$ cat src/rtl/display_scanner_if.sv
// rtl/display_scanner_if.sv - value source / timebase to scanner bundle with display pin outputs
interface display_scanner_if #(
  parameter int N_DIGITS = 4
) ();
  localparam int DW = $clog2(N_DIGITS);

  logic                  next_data;
  logic [4*N_DIGITS-1:0] value_bcd;
  logic                  value_neg;
  logic                  blank_lz;
  logic                  value_load;
  logic [N_DIGITS-1:0]   anode;
  logic [6:0]            seg;
  logic [DW-1:0]         digit_sel;
  logic                  frame_done;
  logic                  load_pending;

  modport master (
    output next_data, value_bcd, value_neg, blank_lz, value_load,
    input  anode, seg, digit_sel, frame_done, load_pending
  );

  modport slave (
    input  next_data, value_bcd, value_neg, blank_lz, value_load,
    output anode, seg, digit_sel, frame_done, load_pending
  );
endinterface

$ cat src/rtl/display_scanner.sv
// rtl/display_scanner.sv - frame-synchronous multiplexed 7-segment digit scanner
module display_scanner #(
  parameter int N_DIGITS       = 4,
  parameter int SEG_ACTIVE_LOW = 1,
  parameter int AN_ACTIVE_LOW  = 1
) (
  input logic             clk,
  input logic             reset,
  display_scanner_if.slave bus
);
  localparam int DW = $clog2(N_DIGITS);
  localparam logic [DW-1:0] LAST = DW'(N_DIGITS - 1);
  localparam logic [6:0] SEG_OFF = (SEG_ACTIVE_LOW != 0) ? 7'h7F : 7'h00;
  localparam logic [N_DIGITS-1:0] AN_OFF =
    (AN_ACTIVE_LOW != 0) ? {N_DIGITS{1'b1}} : {N_DIGITS{1'b0}};
  localparam logic [6:0] GLYPH_MINUS = 7'h40;

  typedef enum logic {IDLE, SCAN} state_t;

  state_t                state, state_nxt;
  logic [DW-1:0]         dig, dig_nxt;
  logic [4*N_DIGITS-1:0] stage_bcd, stage_bcd_nxt;
  logic                  stage_neg, stage_neg_nxt;
  logic                  stage_blz, stage_blz_nxt;
  logic                  pend, pend_nxt;
  logic [4*N_DIGITS-1:0] disp_bcd, disp_bcd_nxt;
  logic                  disp_neg, disp_neg_nxt;
  logic                  disp_blz, disp_blz_nxt;
  logic [N_DIGITS-1:0]   an_q, an_nxt;
  logic [6:0]            seg_q, seg_nxt;
  logic                  fd_q, fd_nxt;

  logic                  boundary;
  logic [DW-1:0]         msd;
  logic [DW-1:0]         minus_pos;
  logic [3:0]            nib;
  logic [6:0]            glyph;
  logic [6:0]            seg_hi;
  logic [N_DIGITS-1:0]   an_hi;

  function automatic logic [6:0] hex7(input logic [3:0] d);
    logic [6:0] s;
    case (d)
      4'h0: s = 7'h3F;
      4'h1: s = 7'h06;
      4'h2: s = 7'h5B;
      4'h3: s = 7'h4F;
      4'h4: s = 7'h66;
      4'h5: s = 7'h6D;
      4'h6: s = 7'h7D;
      4'h7: s = 7'h07;
      4'h8: s = 7'h7F;
      4'h9: s = 7'h6F;
      4'hA: s = 7'h77;
      4'hB: s = 7'h7C;
      4'hC: s = 7'h39;
      4'hD: s = 7'h5E;
      4'hE: s = 7'h79;
      default: s = 7'h71;
    endcase
    return s;
  endfunction

  // Next state, capture path and the pin pattern for the digit about to be driven.
  // Segments are decoded from the post-update display register so a boundary
  // shows the freshly committed value on digit 0 in the same cycle.
  always_comb begin
    state_nxt     = state;
    dig_nxt       = dig;
    stage_bcd_nxt = stage_bcd;
    stage_neg_nxt = stage_neg;
    stage_blz_nxt = stage_blz;
    pend_nxt      = pend;
    disp_bcd_nxt  = disp_bcd;
    disp_neg_nxt  = disp_neg;
    disp_blz_nxt  = disp_blz;
    msd           = '0;
    minus_pos     = LAST;
    nib           = 4'h0;
    glyph         = 7'h00;
    seg_hi        = 7'h00;
    an_hi         = '0;

    boundary = bus.next_data && ((state == IDLE) || (dig == LAST));
    fd_nxt   = boundary;

    if (bus.next_data) begin
      if (state == IDLE) begin
        state_nxt = SCAN;
        dig_nxt   = '0;
      end else begin
        dig_nxt = (dig == LAST) ? '0 : dig + 1'b1;
      end
    end

    // staging always follows the latest load so it never holds a stale value
    if (bus.value_load) begin
      stage_bcd_nxt = bus.value_bcd;
      stage_neg_nxt = bus.value_neg;
      stage_blz_nxt = bus.blank_lz;
    end

    if (boundary) begin
      pend_nxt = 1'b0;
      if (bus.value_load) begin
        disp_bcd_nxt = bus.value_bcd;
        disp_neg_nxt = bus.value_neg;
        disp_blz_nxt = bus.blank_lz;
      end else if (pend) begin
        disp_bcd_nxt = stage_bcd;
        disp_neg_nxt = stage_neg;
        disp_blz_nxt = stage_blz;
      end
    end else if (bus.value_load) begin
      pend_nxt = 1'b1;
    end

    for (int i = 0; i < N_DIGITS; i++) begin
      if (disp_bcd_nxt[4*i +: 4] != 4'h0) msd = DW'(i);
    end

    if (disp_blz_nxt) minus_pos = (msd == LAST) ? LAST : msd + 1'b1;

    nib = disp_bcd_nxt[{dig_nxt, 2'b00} +: 4];
    if (disp_neg_nxt && (dig_nxt == minus_pos)) glyph = GLYPH_MINUS;
    else if (disp_blz_nxt && (dig_nxt > msd))   glyph = 7'h00;
    else                                        glyph = hex7(nib);

    if (state_nxt == SCAN) begin
      seg_hi = glyph;
      an_hi  = N_DIGITS'(1) << dig_nxt;
    end

    seg_nxt = (SEG_ACTIVE_LOW != 0) ? ~seg_hi : seg_hi;
    an_nxt  = (AN_ACTIVE_LOW != 0)  ? ~an_hi  : an_hi;
  end

  // State and output registers; reset discards any staged value.
  always_ff @(posedge clk) begin
    if (reset) begin
      state     <= IDLE;
      dig       <= '0;
      stage_bcd <= '0;
      stage_neg <= 1'b0;
      stage_blz <= 1'b0;
      pend      <= 1'b0;
      disp_bcd  <= '0;
      disp_neg  <= 1'b0;
      disp_blz  <= 1'b0;
      an_q      <= AN_OFF;
      seg_q     <= SEG_OFF;
      fd_q      <= 1'b0;
    end else begin
      state     <= state_nxt;
      dig       <= dig_nxt;
      stage_bcd <= stage_bcd_nxt;
      stage_neg <= stage_neg_nxt;
      stage_blz <= stage_blz_nxt;
      pend      <= pend_nxt;
      disp_bcd  <= disp_bcd_nxt;
      disp_neg  <= disp_neg_nxt;
      disp_blz  <= disp_blz_nxt;
      an_q      <= an_nxt;
      seg_q     <= seg_nxt;
      fd_q      <= fd_nxt;
    end
  end

  assign bus.anode        = an_q;
  assign bus.seg          = seg_q;
  assign bus.digit_sel    = dig;
  assign bus.frame_done   = fd_q;
  assign bus.load_pending = pend;
endmodule

$ cat src/flat_wrapper.sv
// flat-port wrapper written by rule: the top's interface ports become plain ports
module display_scanner_flat 
#(
  parameter int N_DIGITS       = 4,
  parameter int SEG_ACTIVE_LOW = 1,
  parameter int AN_ACTIVE_LOW  = 1
)
  (clk, reset, bus_next_data, bus_value_bcd, bus_value_neg, bus_blank_lz, bus_value_load, bus_anode, bus_seg, bus_digit_sel, bus_frame_done, bus_load_pending);
  display_scanner_if #(.N_DIGITS(N_DIGITS)) bus_i ();
  input logic clk;
  input logic reset;
  input wire logic [$bits(bus_i.next_data)-1:0] bus_next_data;
  input wire logic [$bits(bus_i.value_bcd)-1:0] bus_value_bcd;
  input wire logic [$bits(bus_i.value_neg)-1:0] bus_value_neg;
  input wire logic [$bits(bus_i.blank_lz)-1:0] bus_blank_lz;
  input wire logic [$bits(bus_i.value_load)-1:0] bus_value_load;
  output wire logic [$bits(bus_i.anode)-1:0] bus_anode;
  output wire logic [$bits(bus_i.seg)-1:0] bus_seg;
  output wire logic [$bits(bus_i.digit_sel)-1:0] bus_digit_sel;
  output wire logic [$bits(bus_i.frame_done)-1:0] bus_frame_done;
  output wire logic [$bits(bus_i.load_pending)-1:0] bus_load_pending;
  assign bus_i.next_data = bus_next_data;
  assign bus_i.value_bcd = bus_value_bcd;
  assign bus_i.value_neg = bus_value_neg;
  assign bus_i.blank_lz = bus_blank_lz;
  assign bus_i.value_load = bus_value_load;
  assign bus_anode = bus_i.anode;
  assign bus_seg = bus_i.seg;
  assign bus_digit_sel = bus_i.digit_sel;
  assign bus_frame_done = bus_i.frame_done;
  assign bus_load_pending = bus_i.load_pending;
  display_scanner #(.N_DIGITS(N_DIGITS), .SEG_ACTIVE_LOW(SEG_ACTIVE_LOW), .AN_ACTIVE_LOW(AN_ACTIVE_LOW)) u_core (.clk(clk), .reset(reset), .bus(bus_i));
endmodule
$ cat config.mk
export PLATFORM = asap7
export DESIGN_NAME = display_scanner_flat
export DESIGN_NICKNAME = d
export VERILOG_FILES = /design/src/rtl/display_scanner_if.sv /design/src/rtl/display_scanner.sv /design/src/flat_wrapper.sv
export SDC_FILE = /design/constraint.sdc
export NUM_CORES = 1
export LEC_CHECK = 0
export ABC_AREA = 1
export BUFFER_PORTS_ARGS = -buffer_cell BUFx2_ASAP7_75t_R
export CORE_UTILIZATION = 45
export CORNER = BC
export CTS_CLUSTER_SIZE = 28
export DETAILED_ROUTE_END_ITERATION = 8
export HOLD_SLACK_MARGIN = 15.0
export PLACE_DENSITY = 0.64
export SETUP_SLACK_MARGIN = 50.0
export SYNTH_ARGS = -nofsm -noshare
export SYNTH_HDL_FRONTEND = slang
export SYNTH_SLANG_ARGS = --single-unit
$ cat constraint.sdc
# times in ps, capacitances in fF
create_clock -name clk -period 340 [get_ports clk]
set_input_delay 0 -clock clk [delete_from_list [all_inputs] [get_ports clk]]
set_output_delay 0 -clock clk [all_outputs]
set_load 2 [all_outputs]
==> results of run 1 <==
worst paths after layout:
check                              from                       endpoint  slack, ps  depth (start not counted)
min                        bus_blank_lz  u_core.stage_blz$_SDFFE_PP0P_         17                          6
min reg2reg  u_core.disp_neg$_SDFF_PP0_     u_core.disp_neg$_SDFF_PP0_         49                          2
max reg2reg     u_core.state$_SDFF_PP0_   u_core.bus.seg[3]$_SDFF_PP1_         62                         14
max             u_core.state$_SDFF_PP0_   u_core.bus.seg[3]$_SDFF_PP1_         62                         14
critical path, stage by stage (launching register included):
cell and delay (ps):
DFFHQNx2 52, INVx3 12, OAI21x1 14, NAND2x2 12
BUFx6f 22, NAND2x1 17, INVx2 13, OAI21x1 14
NAND2x2 15, NOR2x2 14, OAI21x1 20, INVx2 13
OAI21x1 13, AOI21x1 12, NAND2x2 12
repair_timing:
action                     CTS  global route
hold buffers                71             0
setup endpoints to repair    7             7
pin swaps                    2             2
hold endpoints to repair    44             0
setup buffers                6            10
resized for setup            2             2
layout make-up:
cell class / count / area, um^2
clock inverter: 3 / 0.219
fill: 676 / 55.9
timing repair buffer: 130 / 10.3
sequential: 52 / 15.2
tap: 82 / 2.39
clock buffer: 5 / 0.510
multi-input combinational: 363 / 37.1
inverter: 83 / 3.91
per-stage QoR:
| stage | cells | util |
|---|---|---|
| 2_1_floorplan | 519 | - |
| 3_3_place_gp | 623 | 0.493 |
| 3_5_place_dp | 623 | 0.493 |
| 4_1_cts | 708 | 0.547 |
| 5_1_grt | 718 | 0.555 |
| 6_report | 718 | 0.555 |
power by group through the flow:
stage                     logic, mW  clock network (mW)  registers [mW]
after floorplan               0.192                   0           0.267
after global placement        0.213                   0           0.268
after CTS                     0.237               0.125           0.259
final                         0.243               0.123           0.259
after detailed placement      0.214                   0           0.268
after global routing          0.256               0.131           0.260
state kept, by name, indices dropped and copies added, names as in the netlist, 2 cells and up:
signal	cells
u_core.disp_bcd	16
u_core.stage_bcd	16
u_core.bus.seg	7
u_core.bus.anode	4
u_core.bus.digit_sel	2
cell usage in the layout (no fill, tap or decap):
cell type,netlist,routed
NOR3x1,1,1
NAND2x1,76,75
INVx8,1,1
BUFx2,11,107
NOR2x2,13,13
NAND3x1,2,2
NOR2x1,88,88
DFFHQNx1,52,50
BUFx6f,2,8
AO21x1,7,7
DFFHQNx2,0,2
INVx3,3,6
NAND2x2,12,13
AND2x2,23,23
BUFx3,4,15
INVx1,74,73
BUFx4,0,5
INVx2,5,6
AND4x1,5,5
OAI21x1,61,61
OA21x2,22,22
AND3x1,2,2
OA211x2,1,1
AOI21x1,50,50
metal layers:
| metal | routed length (um) | part of all wire | up-vias |
|---|---|---|---|
| M5 | 34 | 0.030 | 0 |
| M6 | 0 | 0 | 0 |
| M4 | 76 | 0.066 | 30 |
| M7 | 0 | 0 | - |
| M2 | 474 | 0.41 | 2332 |
| M3 | 559 | 0.49 | 172 |
| M1 | - | - | 1841 |
logic make-up (layout without fill, tap and decap cells):
group,after synthesis,count (layout),synth area share
compound gates,141,141,0.272
buf+inv,104,221,0.107
flops,52,52,0.259
simple gates,222,222,0.362
==> qor.yml, run 1 <==
status: "completed"
tritoncts: "built"
yosys.area.top_type_share: 0.259
fin_worst_skew_ps: 3.51
p_seq_frac: 0.414
postSynth.asyncResetShare: 0
fp-row-count: 41
fmax_ghz: 3.60
ys_ff_latch: 52
vias_per_cell: 6.09
hold_viol: 0
hp-class: "in -> reg"
drt_pre_antenna_iters: 4
seq_area_frac_synth: 0.259
netlist_area_um2: 58.5
die_w_um: 13.4
path_clk_slew_ps: 23
die_area_um2: 180
ir_worst_vdd_mv: 2.70
powerDensity_mw_per_mm2: 8970
power_mw: 0.624
clock_sinks: 52
n_antenna_cell: 0
area_delta_synth_final_pct: 19.1
wl_per_cell_um: 1.59
m4_usage: 0.0232
vias: 4375
finalSetupTns_ps: 0
drtIter0Drc: 31
wl_mm: 1.14
worstPathArrival_ps: 315
yosysMostFrequentCell: "NOR2x1"
cts_made_buffers: 5
htreeDepth: 2
cp-end-kind: "flip-flop"
crit_required_ps: 378
clockBufferDepth: 2
yosys-top-cells-area: "DFFHQNx1 26%, NOR2x1 13%, OAI21x1 12%, NAND2x1 11%, AOI21x1 10%"
synth_area_leader_cell: "DFFHQNx1"
timing_worst_setup_path_type: "reg -> reg"
finalSetupViolations: 0
layout_min_cycle_time_ps: 278
grt_start_max_net_pins: 32
synth.net_count: 541
p_int_mw: 0.385
clk_latency_ps: 46
dpl-instance-area_um2: 62.0
switching_share: 0.383
crit_fanout: 19
dp_hpwl_um: 849
root_buffer: "BUFx4"
netlist_instances: 519
worstSetupStartpointType: "flip-flop"
syn_area_per_cell_um2: 0.113
drtAntennaViolNets: 0
die_h_um: 13.4
maxSlewViolCount: 0
nNetsFinal: 657
yosysUniqueCellTypes: 24
p_leak_nw: 43.4
io_pins: 37
synthTopCellsByCount: "88 x NOR2x1, 76 x NAND2x1, 74 x INVx1"
core_area_um2: 126
p_switching_mw: 0.239
synth_ff_type: "DFFHQNx1"
m2_usage: 0.198
fin_crit_sh: 0.817
rsz0062_at_grt: "false"
grt_pass1_vias: 4228
grt.busiest_layer: "M2"
hold_ws_ps: 16.8
io_buffers: 36
max-cap-violations: 0
grt-ovfl-total: 0
yosys_warnings: 1
worstMarginPinSlew_ps: 86.0
place_ws_ps: 39.8
relSlewSlack: 0.731
grt_usage: 0.0842
comb_power_share: 0.389
grt_pass1_wl_mm: 1.94
setup_slack_ps: 62.1
design_area_um2: 69.6
gp_congestion: 0.563
clkPwrFrac: 0.196
drcViolationCount: 0
grtUsagem3: 0.167
start_util: 0.466
drive_gt1_frac: 0.349
No activity file was read; power rests on OpenSTA's default activity.
==> inputs of run 2 (changes only) <==
PLACE_DENSITY = 0.66   (was 0.64)
clock period = 230 ps   (was 340 ps; I/O delays follow)
==> qor.yml, run 2 (synthesis results as in run 1) <==
tritoncts: "built"
maxSlewViolCount: 0  # unchanged
crit_family: "simple AND/OR/NAND/NOR gates"
worstMarginPinSlew_ps: 90.3  # +4.27 ps
grt_pass1_wl_mm: 2.08  # +7.1%
crit_required_ps: 265  # -113 ps
dpl-instance-area_um2: 70.1  # +13%
die_h_um: 13.4  # unchanged
setup_slack_ps: -31.8  # -93.9 ps
violations: "setup timing"
worstSetupStartpointType: "flip-flop"
rsz0062_at_grt: "true"
dp_hpwl_um: 981  # +16%
fin_worst_skew_ps: 3.91  # +0.399 ps
grt_usage: 0.0901  # +0.00592
fillers: 688  # +1.8%
clock_sinks: 52  # unchanged
place_ws_ps: -30.7  # -70.5 ps
io_buffers: 36  # unchanged
gp_congestion: 0.580  # +3.1%
finalSetupTns_ps: -199  # -199 ps
timing_worst_setup_path_type: "reg -> reg"
drt-m2-wl_um: 491  # +3.6%
drtAntennaViolNets: 0  # unchanged
layout_commonest_cell: "BUFx2"
start_util: 0.466  # unchanged
power_mw: 1.02  # +63%
vias: 4794  # +9.6%
grt_start_max_net_pins: 20  # -38%
fin_crit_sh: 1.14  # +0.321
wl_m3_um: 693  # +24%
hold_viol: 0  # unchanged
grt-ovfl-total: 0  # unchanged
wl_mm: 1.28  # +12%
crit_buf_inv: 4  # unchanged
layout_min_cycle_time_ps: 262  # -16.1 ps
fmax_ghz: 3.82  # +6.2%
hold_ws_ps: 17.8  # +0.999 ps
dr_wl_m4_um: 60  # -21%
drt_pre_antenna_iters: 4  # unchanged
die_w_um: 13.4  # unchanged
nNetsFinal: 745  # +13%
htreeDepth: 2  # unchanged
layout_common_cells: "110 x BUFx2, 84 x BUFx3, 72 x NOR2x1, 71 x NAND2x1, 66 x INVx1"
drtIter0Drc: 52  # +68%
grt_pass1_vias: 4618  # +9.2%
root_buffer: "BUFx4"
max-cap-violations: 0  # unchanged
cp-end-kind: "flip-flop"
worstPathArrival_ps: 297  # -19 ps
area_delta_synth_final_pct: 36.5
relSlewSlack: 0.718  # -0.0133
crit_fanout: 6  # -13
drcViolationCount: 0  # unchanged
design_area_um2: 79.9  # +15%
clockBufferDepth: 2  # unchanged
p_leak_nw: 54.6  # +26%
n_antenna_cell: 0  # unchanged
cts_made_buffers: 5  # unchanged
hp-class: "in -> reg"
vias_per_cell: 5.96  # -2.3%
critical-path-max-stage-delay_ps: 51  # about the same
fp-row-count: 41  # unchanged
crit_chain: "BUFx6f, BUFx12f, NOR2x2, INVx2, NAND2x1, AOI21x1, OAI21x1, NOR2x1, NAND2x2, NOR2x2, NAND3x1, INVx1, NOR2x1, AOI21x1, NAND2x1"
status: "finished with violations"
drive_gt1_frac: 0.465  # +0.116
wl_per_cell_um: 1.59  # -0.36%
slowest_stage: "DFFHQNx2"
die_area_um2: 180  # unchanged
clk_latency_ps: 47  # about the same
core_area_um2: 126  # unchanged
ir_worst_vdd_mv: 4.44  # +65%
finalSetupViolations: 7  # +7
path_clk_slew_ps: 21  # -2 ps
io_pins: 37  # unchanged
powerDensity_mw_per_mm2: 12700  # +42%
[run 2: changes by cell type in the layout (fill, tap and decap cells not counted), sizes merged]
cell	previous run	this run
INV	86	83
BUF	135	225
[run 2: what timing repair did]
action | in CTS | in global routing
pin swaps | 22 | 19
hold buffers | 74 | 0
setup buffers | 9 | 7
endpoints found under the setup margin | 7 | 12
gates cloned | 1 | 0
hold endpoints to repair | 46 | 0
gates resized for setup | 25 | 18
[run 2: cell type report]
class	count	area [um^2]	share of cell area
Tap cell	82	2.39	0.0299
Clock buffer	7	0.744	0.00931
Timing Repair Buffer	218	19.2	0.240
Sequential cell	52	15.2	0.190
Inverter	83	4.04	0.0506
Multi-Input combinational cell	363	38.3	0.480
[run 2: path summary, 6_finish.rpt]
path | slack (ps) | to | cells past startpoint | startpoint
max | -32 | u_core.bus.seg[5]$_SDFF_PP1_ | 15 | u_core.bus.load_pending$_SDFFE_PP0P_
min | 18 | u_core.state$_SDFF_PP0_ | 4 | bus_next_data
max reg2reg | -32 | u_core.bus.seg[5]$_SDFF_PP1_ | 15 | u_core.bus.load_pending$_SDFFE_PP0P_
min reg2reg | 51 | u_core.stage_bcd[2]$_SDFFE_PP0P_ | 2 | u_core.stage_bcd[2]$_SDFFE_PP0P_
[run 2: per-layer routing]
layer | share of wire | global-route usage | vias to the layer above
M1 | - | - | 2016
M2 | 0.38 | 0.186 | 2589
M3 | 0.54 | 0.203 | 153
M4 | 0.047 | 0.0223 | 36
M5 | 0.025 | 0.0221 | 0
M6 | 0 | 0 | 0
M7 | 0 | 0 | -
[run 2: worst register-to-register path: stages, from the launching register on]
cell and delay (ps):
DFFHQNx2 51, BUFx6f 19, BUFx12f 15, NOR2x2 17, INVx2 6, NAND2x1 8, AOI21x1 9, OAI21x1 11
NOR2x1 14, NAND2x2 15, NOR2x2 13, NAND3x1 12, INVx1 10, NOR2x1 10, AOI21x1 23, NAND2x1 18
[run 2: stage by stage]
| step | cells | util |
|---|---|---|
| floorplan | 519 | - |
| global placement | 707 | 0.559 |
| detailed placement | 707 | 0.559 |
| CTS | 798 | 0.625 |
| global route | 805 | 0.636 |
| finish | 805 | 0.636 |
[run 2: report_power, final]
group / switching, mW / internal [mW] / leakage (nW)
Clock: 0.114 / 0.0736 / 0.554
Sequential: 0.0164 / 0.368 / 8.22
Combinational: 0.242 / 0.203 / 45.8
Total: 0.372 / 0.645 / 54.6
==> inputs of run 3 (changes only) <==
PLACE_DENSITY = 0.68   (was 0.66)
SKIP_LAST_GASP = 1   (was unset)
==> qor.yml, run 3 (synthesis results as in run 1) <==
whs_endpoint: "u_core.stage_bcd[7]$_SDFFE_PP0P_"
start_util: 0.466  # unchanged
n_antenna_cell: 0  # unchanged
fp-row-count: 41  # unchanged
htreeDepth: 2  # unchanged
ir_worst_vdd_mv: 4.11  # -7.4%
worstSetupStartpointType: "flip-flop"
wl_per_cell_um: 1.53  # -3.5%
clockBufferDepth: 2  # unchanged
layout_commonest_cell: "BUFx2"
final_util: 0.626  # -0.0102
r2r_slack_ps: -35  # -3 ps
die_h_um: 13.4  # unchanged
violations: "setup timing"
clock_sinks: 52  # unchanged
relSlewSlack: 0.762  # +0.0439
cp-end-kind: "flip-flop"
rsz0062_at_grt: "true"
drt_pre_antenna_iters: 3  # -1
crit_required_ps: 265  # about the same
drt-m2-wl_um: 470  # -4.3%
drive_gt1_frac: 0.439  # -0.0257
maxSlewViolCount: 0  # unchanged
fmax_ghz: 3.78  # -1.1%
reg2reg_from: "u_core.bus.digit_sel[0]$_SDFF_PP0_"
io_buffers: 36  # unchanged
grt_start_max_net_pins: 23  # +15%
grt_pass1_wl_mm: 2.10  # +0.87%
die_w_um: 13.4  # unchanged
drcViolationCount: 0  # unchanged
timing_worst_setup_path_type: "reg -> reg"
hold_viol: 0  # unchanged
wl_m3_um: 662  # -4.5%
place_ws_ps: -38.2  # -7.50 ps
grt_usage: 0.0887  # -0.00142
io_pins: 37  # unchanged
drtAntennaViolNets: 0  # unchanged
fin_crit_sh: 1.15  # +0.0124
grt_pass1_vias: 4703  # +1.8%
tritoncts: "built"
area_delta_synth_final_pct: 34.3
die_area_um2: 180  # unchanged
seqCellArea_um2: 15.2  # about the same
final-instance-count-excl-fill: 804  # -0.12%
worstMarginPinSlew_ps: 76.3  # -14.0 ps
hold_path_depth: 5  # +1
dr_wl_m4_um: 70  # +17%
layout_min_cycle_time_ps: 265  # +2.85 ps
clk_latency_ps: 46  # about the same
hp-class: "in -> reg"
finalSetupViolations: 7  # unchanged
powerDensity_mw_per_mm2: 12800  # +0.25%
dp_hpwl_um: 930  # -5.2%
grt-ovfl-total: 0  # unchanged
nNetsFinal: 743  # -0.27%
vias: 4760  # -0.71%
fin_worst_skew_ps: 3.41  # -0.506 ps
fillers: 702  # +2.0%
max-cap-violations: 0  # unchanged
cts_made_buffers: 5  # unchanged
layout_common_cells: "114 x BUFx2, 84 x NOR2x1, 82 x BUFx3, 72 x NAND2x1, 71 x INVx1"
path_clk_slew_ps: 21  # about the same
reg2reg_depth: 15  # unchanged
drtIter0Drc: 83  # +60%
setup_slack_ps: -34.6  # -2.85 ps
crit_fanout: 7  # +1
dp_cells: 706  # -0.14%
wl_mm: 1.23  # -3.6%
status: "finished with violations"
p_leak_nw: 53.1  # -2.8%
reg2reg_to: "u_core.bus.seg[2]$_SDFF_PP1_"
root_buffer: "BUFx4"
multi_input_area_um2: 37.9  # -1.1%
worstHoldStart: "bus_value_load"
vias_per_cell: 5.92  # -0.59%
gp_congestion: 0.555  # -4.2%
worstPathArrival_ps: 300  # +4 ps
core_area_um2: 126  # unchanged
==> run 3: cell types whose count changed in the layout (fill, tap and decap cells not counted), sizes merged <==
cell and delta:
NAND2 +1, BUF -2
==> run 3: cell type report <==
type                       count  share of cell area
timing repair buffer         215               0.234
clock buffer                   8             0.00983
tap                           82              0.0304
sequential                    52               0.193
multi-input combinational    364               0.482
inverter                      83              0.0503
==> run 3: what timing repair did <==
item                                    4_1_cts  5_1_grt
gates resized for setup                      10        7
cloned                                        1        0
pin swaps                                    17       16
setup buffers                                 6        7
hold buffers                                 76        0
hold endpoints to repair                     47        0
endpoints found under the setup margin       11       15
==> run 3: routing by layer <==
layer  part of all wire  GRT usage
M2                 0.38      0.189
M3                 0.54      0.196
M4                0.057     0.0232
M5                0.023     0.0191
M6                    0          0
M7                    0          0
==> run 3: worst max-delay path by stage <==
stage	slack, ps	end	cells after the start	startpoint
after floorplan	-34	u_core.bus.seg[0]$_SDFF_PP1_	15	u_core.state$_SDFF_PP0_
after global placement	-35	u_core.bus.seg[1]$_SDFF_PP1_	15	u_core.bus.digit_sel[0]$_SDFF_PP0_
after detailed placement	-38	u_core.bus.seg[0]$_SDFF_PP1_	15	u_core.bus.digit_sel[0]$_SDFF_PP0_
after CTS	-36	u_core.bus.seg[2]$_SDFF_PP1_	15	u_core.bus.digit_sel[1]$_SDFF_PP0_
after global routing	-45	u_core.bus.seg[6]$_SDFF_PP1_	16	u_core.bus.digit_sel[0]$_SDFF_PP0_
final	-35	u_core.bus.seg[2]$_SDFF_PP1_	15	u_core.bus.digit_sel[0]$_SDFF_PP0_
==> run 3: report_power, final <==
part / switching (mW) / internal [mW]
clock: 0.113 / 0.0741
sequential: 0.0145 / 0.368
combinational: 0.239 / 0.194
==> run 3: worst max-delay path, cell delays in order, from the launching register on <==
cell,delay (ps)
DFFHQNx2,47
BUFx6f,17
INVx4,6
AOI21x1,11
BUFx3,16
OAI21x1,10
BUFx6f,17
NAND2x1,14
AOI21x1,14
NOR2x1,13
NAND2x2,21
NOR2x1,17
NOR2x1,15
NOR2x1,9
OA21x2,17
NAND2x1,9
==> run 3: stage by stage <==
stage / power [mW] / instance area (um^2) / hold slack (ps) / TNS (ps)
global placement: 0.773 / 70.0 / 24.3 / -230
global route: 1.03 / 78.6 / 16.3 / -299
floorplan: 0.679 / 58.7 / 11.1 / -234
finish: 1.00 / 78.6 / 16.0 / -233
detailed placement: 0.776 / 70.0 / 24.4 / -253
CTS: 0.992 / 77.5 / 15.7 / -234
